==> src/rtl/pwm_us_gen.sv <==
// pwm_us_gen: double-buffered microsecond PWM generator with period-boundary updates
module pwm_us_gen #(
    parameter logic [5:0] T1USval = 6'd49
) (
    input  logic        CLK,
    input  logic        RSTn,
    input  logic        En,
    input  logic [15:0] Period,
    input  logic [15:0] Duty,
    input  logic        Load,
    output logic        PWM_OUT,
    output logic        Cycle_done,
    output logic        Pending
);
    logic [5:0]  r_count;
    logic [15:0] r_cntus;
    logic [15:0] r_per_stg;
    logic [15:0] r_duty_stg;
    logic [15:0] r_per_sh;
    logic [15:0] r_duty_sh;
    logic        r_pending;
    logic        r_pwm;
    logic        r_cycle_done;
    logic        w_idle;
    logic        w_tick;
    logic        w_wrap;
    logic        w_apply;
    assign w_idle  = !En || (r_per_sh == 16'd0);
    assign w_tick  = (r_count == T1USval);
    assign w_wrap  = !w_idle && w_tick && (r_cntus == r_per_sh - 16'd1);
    // staged values reach the shadow only at a wrap or while idle
    assign w_apply = r_pending && (w_idle || w_wrap);
    always_ff @(posedge CLK or negedge RSTn) begin
        if (!RSTn) begin
            r_count      <= 6'd0;
            r_cntus      <= 16'd0;
            r_cycle_done <= 1'b0;
            r_pwm        <= 1'b0;
            r_pending    <= 1'b0;
        end else begin
            r_count      <= (w_idle || w_tick) ? 6'd0 : r_count + 6'd1;
            r_cntus      <= (w_idle || w_wrap) ? 16'd0 : (w_tick ? r_cntus + 16'd1 : r_cntus);
            r_cycle_done <= w_wrap;
            r_pwm        <= !w_idle && (r_cntus < r_duty_sh);
            r_pending    <= Load || (r_pending && !w_apply);
        end
    end
    always_ff @(posedge CLK or negedge RSTn) begin
        if (!RSTn) begin
            r_per_stg  <= 16'd0;
            r_duty_stg <= 16'd0;
            r_per_sh   <= 16'd0;
            r_duty_sh  <= 16'd0;
        end else begin
            if (Load) begin
                r_per_stg  <= Period;
                r_duty_stg <= Duty;
            end
            if (w_apply) begin
                r_per_sh  <= r_per_stg;
                r_duty_sh <= r_duty_stg;
            end
        end
    end
    assign PWM_OUT    = r_pwm;
    assign Cycle_done = r_cycle_done;
    assign Pending    = r_pending;
endmodule
==> config.mk <==
export PLATFORM = ihp-sg13g2
export DESIGN_NAME = pwm_us_gen
export DESIGN_NICKNAME = d
export VERILOG_FILES = /design/src/rtl/pwm_us_gen.sv
export SDC_FILE = /design/constraint.sdc
export NUM_CORES = 1
export LEC_CHECK = 0
export ABC_AREA = 0
export BUFFER_PORTS_ARGS = -buffer_cell sg13g2_buf_1
export CAP_MARGIN = 25
export CORE_MARGIN = 20
export CORE_UTILIZATION = 50
export DETAILED_ROUTE_END_ITERATION = 10
export PLACE_DENSITY = 0.83
export SETUP_SLACK_MARGIN = 0.4
export SYNTH_ARGS = -nofsm -noshare
export SYNTH_HDL_FRONTEND = slang
export SYNTH_SLANG_ARGS = --single-unit
==> constraint.sdc <==
create_clock -name CLK -period 2.3 [get_ports CLK]
set_input_delay 0.345 -clock CLK [delete_from_list [all_inputs] [get_ports CLK]]
set_output_delay 0.345 -clock CLK [all_outputs]
set_load 0.02 [all_outputs]
==> PnR_summary.wiki, run 1 <==
{| class="wikitable"
! Metric !! Value
|-
| Result of the run || finished with violations
|-
| Violations in the final reports || max-fanout violations
|-
| Ports || 39
|-
| Post-DR vias/cell || 6.326
|-
| Top-count cell post-synth || sg13g2_dfrbpq_1
|-
| Max capacitance violation total || 0
|-
| Crit path time final || between 1500 and 2000 ps
|-
| Number of rows created at floorplan || 32
|-
| Share of layout cells above drive strength 1 || between 7 and 8%
|-
| Required time of the worst setup path || 2510 ps
|-
| Post-synthesis register bit count || 89
|-
| Area used by sequential logic in the layout || 0.004362 mm²
|-
| Leading cell types by count after synthesis || sg13g2_dfrbpq_1 (89), sg13g2_mux2_1 (65), sg13g2_nor2_1 (34)
|-
| Number of unique standard cell types used by synthesis || 34
|-
| Launching element type of the critical path || register
|-
| Antenna diode count || 0
|-
| Top cell family by delay on the critical path || simple AND/OR/NAND/NOR gates
|-
| Most common flop cell mapped by yosys || sg13g2_dfrbpq_1
|-
| Clock network latency to the later pin of the worst-skew pair || between 300 and 400 ps
|-
| Maximum VDD drop || between 3000 and 4000 µV
|-
| CTS tree || built
|-
| Synth Net Count || 434
|-
| Overall track demand over capacity in global routing || 5.926%
|-
| Max Slew Vio Count || 0
|-
| Hold-fix buffer count after cts || 0
|-
| Clock tree buffer depth || 2
|-
| Final critical-path share of the clock period || roughly 80%
|-
| Final core utilization || about 57%
|-
| Chain of cells forming the critical path || or4_1, or3_2, or4_1, nand3_1, nand4_1, o21ai_1, buf_4, buf_4, mux2_2
|-
| Post-Route Setup TNS || 0 ps
|-
| Maximum level of the CTS H-tree || 4
|-
| Area of the core region || 0.01533 mm²
|-
| Data arrival time of the worst path || ~2000 ps
|-
| Initial drt markers || around 150
|-
| Number of remaining DRC errors || 0
|-
| Slew at the pin with the worst max-slew slack || roughly 260 ps
|-
| Headroom to the max-slew limit || about 90%
|-
| Fin Clk Skew || 3.993 ps
|-
| Area Overhead vs Synth || 8.169%
|-
| Maximum fanout encountered on the critical timing path || 7
|-
| Clock net sink count || 89
|-
| Setup Viol. Count Final || 0
|-
| Final net count || 497
|-
| Post-Syn Area per Cell || about 20 µm²
|-
| Root Driver || sg13g2_buf_4
|-
| Critical Path Slowest Stage Cell || sg13g2_or4_1
|-
| RSZ-0062 raised after global routing || true
|-
| Vias in the first global route || just over 3,000
|-
| Count of buffering cells on the critical path with inverters included || 2
|-
| Syn. warnings || 1
|-
| Cell Area, Synth || 0.008085 mm²
|-
| GR Overflow Total || 0
|-
| Vias after detailed routing || ~2,900
|-
| Routability-driven placement congestion ratio || a little under 0.5
|-
| Leakage Power || about 0.47 µW
|-
| Detailed Route WL || between 10 and 15 mm
|-
| Pins over their fanout limit || 1
|-
| Final hold violation count || 0
|-
| Area used by multi-input combinational logic || ~0.0033 mm²
|-
| Avg WL per Cell || 26.04 µm
|-
| Number of port buffers || 38
|-
| Pwr dens || ~410 mW/mm²
|-
| Library cell occupying the most area in the post-synthesis netlist || sg13g2_dfrbpq_1
|-
| Cells after synthesis || ~400
|-
| Number of filler cells placed in the layout || approximately 760
|-
| Die Area || approximately 0.028 mm²
|-
| Worst stage delay on the critical path || just over 300 ps
|-
| TAP cells || 0
|-
| Sequential fraction of the synthesis area || between 50 and 60%
|-
| Number of detailed-route iterations in the first pass || 4
|-
| Starting Density || a little over half
|-
| Synth top area cells || sg13g2_dfrbpq_1 (54%), sg13g2_mux2_1 (15%), sg13g2_xnor2_1 (3.4%)
|-
| Height of the die || 167.2 µm
|-
| Num CTS Buffers || 17
|-
| Area share of the largest cell type after synthesis || between 50% and 60%
|-
| Die W || ~170 µm
|-
| Detail Placement HPWL || 9.316 mm
|-
| Register clock-pin slew on the reported worst setup and hold paths || 40 ps
|-
| Number of antenna violations at the first check in global routing || 0
|-
| Max Clock Freq || between 500 and 600 MHz
|-
| Min-Delay Path Class || in -> reg
|-
| Remaining antenna violation count after routing || 0
|-
| Largest net degree at the start of global routing || 17
|-
| Worst Path Class, Setup || reg -> reg
|-
| Endpoint type of the worst setup path || register
|-
| Wire length of the first global-routing pass || between 15 and 20 mm
|}
-- worst paths after layout --
| check | startpoint | end | slack (ps) | depth (start not counted) |
|---|---|---|---|---|
| worst min register to register | r_duty_stg[12]$_DFFE_PN0P_ | r_duty_sh[12]$_DFFE_PN0P_ | 320 | 1 |
| worst min-delay path | Duty[2] | r_duty_stg[2]$_DFFE_PN0P_ | 200 | 2 |
| min in group asynchronous | RSTn | r_per_stg[5]$_DFFE_PN0P_ | 320 | 1 |
| worst max register to register | r_per_sh[0]$_DFFE_PN0P_ | r_per_sh[15]$_DFFE_PN0P_ | 480 | 9 |
| max in group asynchronous | RSTn | r_per_sh[12]$_DFFE_PN0P_ | 1460 | 3 |
| worst max-delay path | r_per_sh[0]$_DFFE_PN0P_ | r_per_sh[15]$_DFFE_PN0P_ | 480 | 9 |
-- registers in the layout, summed over array words and instances (netlist names) --
register    count
r_cntus        16
r_duty_sh      16
r_duty_stg     16
r_per_sh       16
r_per_stg      16
r_count         6
Cycle_done      1
PWM_OUT         1
Pending         1
-- area by class of cell --
cell class	count	area share, %
inverters	15	0.9336
repair buffers	70	6.307
multi-input cells	268	37.97
clock buffers	17	4.481
flip-flops and latches	89	49.88
clock inverters	7	0.4357
-- through the flow --
stage          instances  area (µm²)  total power [µW]  hold slack (ps)  setup WS, ps
6_report             466        8745              3612            199.5         476.0
5_1_grt              466        8745              3729            159.8         397.5
4_1_cts              462        8671              3625            184.0         403.9
3_5_place_dp         435        8194              2713            309.2         215.6
3_3_place_gp         435        8194              2691            306.6         342.6
2_1_floorplan        398        8085              2626            296.3         675.4
-- layer usage --
layer / part of all wire (%) / wire [µm] / vias up / track usage [%]
Metal5: 0.42 / 51 / - / 0
Metal3: 42 / 5067 / 70 / 9.166
Metal4: 3.2 / 389 / 4 / 0
Metal2: 55 / 6626 / 1297 / 15.25
Metal1: - / - / 1577 / -
-- power by group --
part	internal, µW	switching (µW)
clock	533	372
combinational	195	137
sequential	2280	99.8
total	3000	608
-- repair_timing --
action | CTS | global route
endpoints found under the setup margin | 24 | 31
gates resized for setup | 5 | 8
setup buffers | 3 | 4
pin swaps | 2 | 3
-- cells in the final DEF, fill, tap and decap left out, types with 10 or more instances in the layout --
master / instances
sg13g2_a21oi_1: 10
sg13g2_buf_1: 61
sg13g2_buf_8: 16
sg13g2_dfrbpq_1: 88
sg13g2_inv_1: 22
sg13g2_mux2_1: 65
sg13g2_nand2_1: 13
sg13g2_nand2b_1: 15
sg13g2_nand3_1: 14
sg13g2_nor2_1: 34
sg13g2_nor2b_1: 15
sg13g2_o21ai_1: 14
sg13g2_xnor2_1: 19
sg13g2_xor2_1: 13
-- cell families after synthesis --
group                  after synthesis  share of synthesized area (%)
AND/OR/NAND/NOR                    135                          15.55
multiplexers                        67                          15.08
flip-flops                          89                          53.93
AO/OA/AOI/OAI                       34                          4.330
buffers and inverters               41                          5.364
XOR/XNOR                            32                          5.745
Note: power is estimated with default switching activity, not from simulation.
==> run 2: changes to the inputs <==
--- a/config.mk
+++ b/config.mk
@@ -11,7 +11,7 @@
 export CORE_MARGIN = 20
 export CORE_UTILIZATION = 50
 export DETAILED_ROUTE_END_ITERATION = 10
-export PLACE_DENSITY = 0.83
+export PLACE_DENSITY = 0.85
 export SETUP_SLACK_MARGIN = 0.4
 export SYNTH_ARGS = -nofsm -noshare
 export SYNTH_HDL_FRONTEND = slang
==> constraint.sdc (replaced) <==
create_clock -name CLK -period 1.5 [get_ports CLK]
set_input_delay 0.225 -clock CLK [delete_from_list [all_inputs] [get_ports CLK]]
set_output_delay 0.225 -clock CLK [all_outputs]
set_load 0.02 [all_outputs]
==> run 2 against run 1 <==
Effect of this change:
- the run ends with max-fanout violations, negative setup slack unresolved
- die area is the same
- clock power is 67% higher
- flip-flop and latch count stayed put
- utilization up 5.6 points
- final cell count up 15%
- critical path depth up 2
- first-iteration DRC count is 49% higher
- largest cell class unchanged
- highest routed layer unchanged
==> PnR_summary.wiki, run 2 (synthesis results as in run 1) <==
{| class="wikitable"
! Metric !! Value
|-
| Number of detailed-route iterations in the first pass || 4
|-
| Crit path time final || 1774 ps
|-
| Antenna diode count || 0
|-
| Overall track demand over capacity in global routing || approximately 6.9%
|-
| Worst Path Class, Setup || reg -> reg
|-
| Die W || around 170 µm
|-
| Net Sw Power || between 1000 and 1500 µW
|-
| Number of remaining DRC errors || 0
|-
| Endpoint type of the worst setup path || register
|-
| Root Driver || sg13g2_buf_4
|-
| Post-place setup slack || -266.5 ps
|-
| Total power consumption of the routed design || 5806 µW
|-
| RSZ-0062 raised after global routing || true
|-
| Final core utilization || about 63%
|-
| Clock tree buffer depth || 2
|-
| Vias in the first global route || 3,375
|-
| Critical Path Slowest Stage Cell || sg13g2_dfrbpq_2
|-
| Flop pwr share || between 60% and 70%
|-
| Min setup slack post-route || -274.3 ps
|-
| Min-Delay Path Class || in -> reg
|-
| Fin cells || ~540
|-
| Leading cell type in the layout, fill and taps excluded || sg13g2_buf_1
|-
| Share of layout cells above drive strength 1 || 13.94%
|-
| Height of the die || between 150 and 200 µm
|-
| Result of the run || finished with violations
|-
| Starting Density || between 50% and 60%
|-
| Detailed Route WL || between 10 and 15 mm
|-
| Max capacitance violation total || 0
|-
| Required time of the worst setup path || ~1700 ps
|-
| Leading cell types in the layout, fill and taps excluded || sg13g2_buf_1 (112), sg13g2_dfrbpq_1 (85), sg13g2_mux2_1 (65)
|-
| Number of cells on the worst hold path || 2
|-
| Clock network latency to the later pin of the worst-skew pair || 340 ps
|-
| Comb power frac || about an eighth
|-
| GR Overflow Total || 0
|-
| Maximum fanout encountered on the critical timing path || 8
|-
| Post-DR vias/cell || 6.059
|-
| Top cell family by delay on the critical path || buffers and inverters
|-
| Area Overhead vs Synth || 18.83%
|-
| Die Area || about 0.028 mm²
|-
| Switching power as a share of total power || a little under a fifth
|-
| Final hold slack || approximately 73 ps
|-
| Count of buffering cells on the critical path with inverters included || 4
|-
| Slew at the pin with the worst max-slew slack || ~320 ps
|-
| Detail Placement HPWL || ~11 mm
|-
| Headroom to the max-slew limit || roughly 87%
|-
| Maximum level of the CTS H-tree || 4
|-
| Largest net degree at the start of global routing || 17
|-
| Final critical-path share of the clock period || 118.3%
|-
| Remaining antenna violation count after routing || 0
|-
| Data arrival time of the worst path || about 2000 ps
|-
| Power share of the clock group || between 20% and 30%
|-
| Internal cell power || between 4000 and 5000 µW
|-
| Maximum VDD drop || about 10000 µV
|-
| Wire length of the first global-routing pass || 22.15 mm
|-
| Register clock-pin slew on the reported worst setup and hold paths || around 40 ps
|-
| Pins over their fanout limit || 1
|-
| Final net count || 562
|-
| Initial drt markers || 230
|-
| Vias after detailed routing || between 3,000 and 4,000
|-
| Launching element type of the critical path || register
|-
| Avg WL per Cell || around 26 µm
|-
| Max Slew Vio Count || 0
|-
| Pwr dens || ~600 mW/mm²
|-
| Clock net sink count || 89
|-
| Area of the core region || about 0.015 mm²
|-
| Leakage Power || about 0.43 µW
|-
| Violations in the final reports || max-fanout violations, negative setup slack
|-
| Worst stage delay on the critical path || 200 ps
|-
| Placed insts || around 500
|-
| Ports || 39
|-
| Number of antenna violations at the first check in global routing || 0
|-
| Setup Viol. Count Final || 49
|-
| Max Clock Freq || about 560 MHz
|-
| TAP cells || 0
|-
| Num CTS Buffers || 17
|-
| WP depth || 11
|-
| Fin Clk Skew || 5.190 ps
|-
| CTS tree || built
|-
| Number of cells traversed by the worst register-to-register path || 11
|-
| Chain of cells forming the critical path || buf_8, xor2_1, mux2_1, a21oi_2, nor4_2, nand4_1, o21ai_1, buf_2, buf_8, buf_16, mux2_1
|-
| Routability-driven placement congestion ratio || 0.4982
|-
| Number of rows created at floorplan || 32
|-
| Number of port buffers || 38
|-
| Final hold violation count || 0
|}
## run 2: cell types whose count changed in the layout (fill, tap and decap cells not counted), moves of 2 or more
cell / delta
sg13g2_a21oi_1: -2
sg13g2_a21oi_2: +2
sg13g2_buf_1: +51
sg13g2_buf_16: +4
sg13g2_buf_2: +12
sg13g2_buf_8: +6
sg13g2_dfrbpq_1: -3
sg13g2_dfrbpq_2: +3
sg13g2_nor2_1: -10
sg13g2_nor2_2: +10
## run 2: final cells by class
cell class / instances / area (µm²)
clock buffers: 24 / 442.7
clock inverters: 7 / 38.10
fillers: 709 / 5721
inverters: 15 / 81.65
multi-input cells: 268 / 3389
flip-flops and latches: 89 / 4367
repair buffers: 135 / 1288
## run 2: repair_timing
item / 4_1_cts / 5_1_grt
hold buffers: 0 / 0
endpoints found under the hold margin: 0 / 0
setup buffers: 15 / 1
setup endpoints to repair: 57 / 57
gates resized for setup: 23 / 15
cloned: 0 / 0
pin swaps: 11 / 13
## run 2: stage by stage
step / cell area (µm²) / setup TNS [ps]
finish: 9607 / -10440
global route: 9607 / -12500
CTS: 9482 / -7666
detailed placement: 8727 / -8892
global placement: 8727 / -6653
floorplan: 8109 / -3261
## run 2: power by group through the flow
stage          logic, µW  registers, µW  clock network [µW]
3_3_place_gp         576           3620                   0
6_report             690           3610                1510
5_1_grt              741           3630                1630
4_1_cts              661           3610                1530
3_5_place_dp         605           3640                   0
2_1_floorplan        417           3620                   0
## run 2: final timing paths
path                                           start                    endpoint  slack, ps
max                          r_per_sh[3]$_DFFE_PN0P_     r_per_sh[0]$_DFFE_PN0P_       -270
min                                         Duty[11]  r_duty_stg[11]$_DFFE_PN0P_         70
max reg2reg                  r_per_sh[3]$_DFFE_PN0P_     r_per_sh[0]$_DFFE_PN0P_       -270
min reg2reg                r_per_stg[12]$_DFFE_PN0P_    r_per_sh[12]$_DFFE_PN0P_        320
max in group asynchronous                       RSTn     r_per_sh[5]$_DFFE_PN0P_        820
min in group asynchronous                       RSTn   r_duty_sh[14]$_DFFE_PN0P_        200
## run 2: metal layers
metal   vias up  wire [µm]  GRT usage (%)
Metal5        -          6              0
Metal4        2        476        0.04795
Metal3       93       5975          10.47
Metal2     1443       7697          17.95
Metal1     1722          -              -
## run 2: worst register-to-register path, delay by kind of cell (launching register included)
kind	cells	stage delay, ps
flops	1	200
compound gates	2	210
xor+xnor	1	170
simple gates	2	360
buf+inv	4	400
mux	2	320
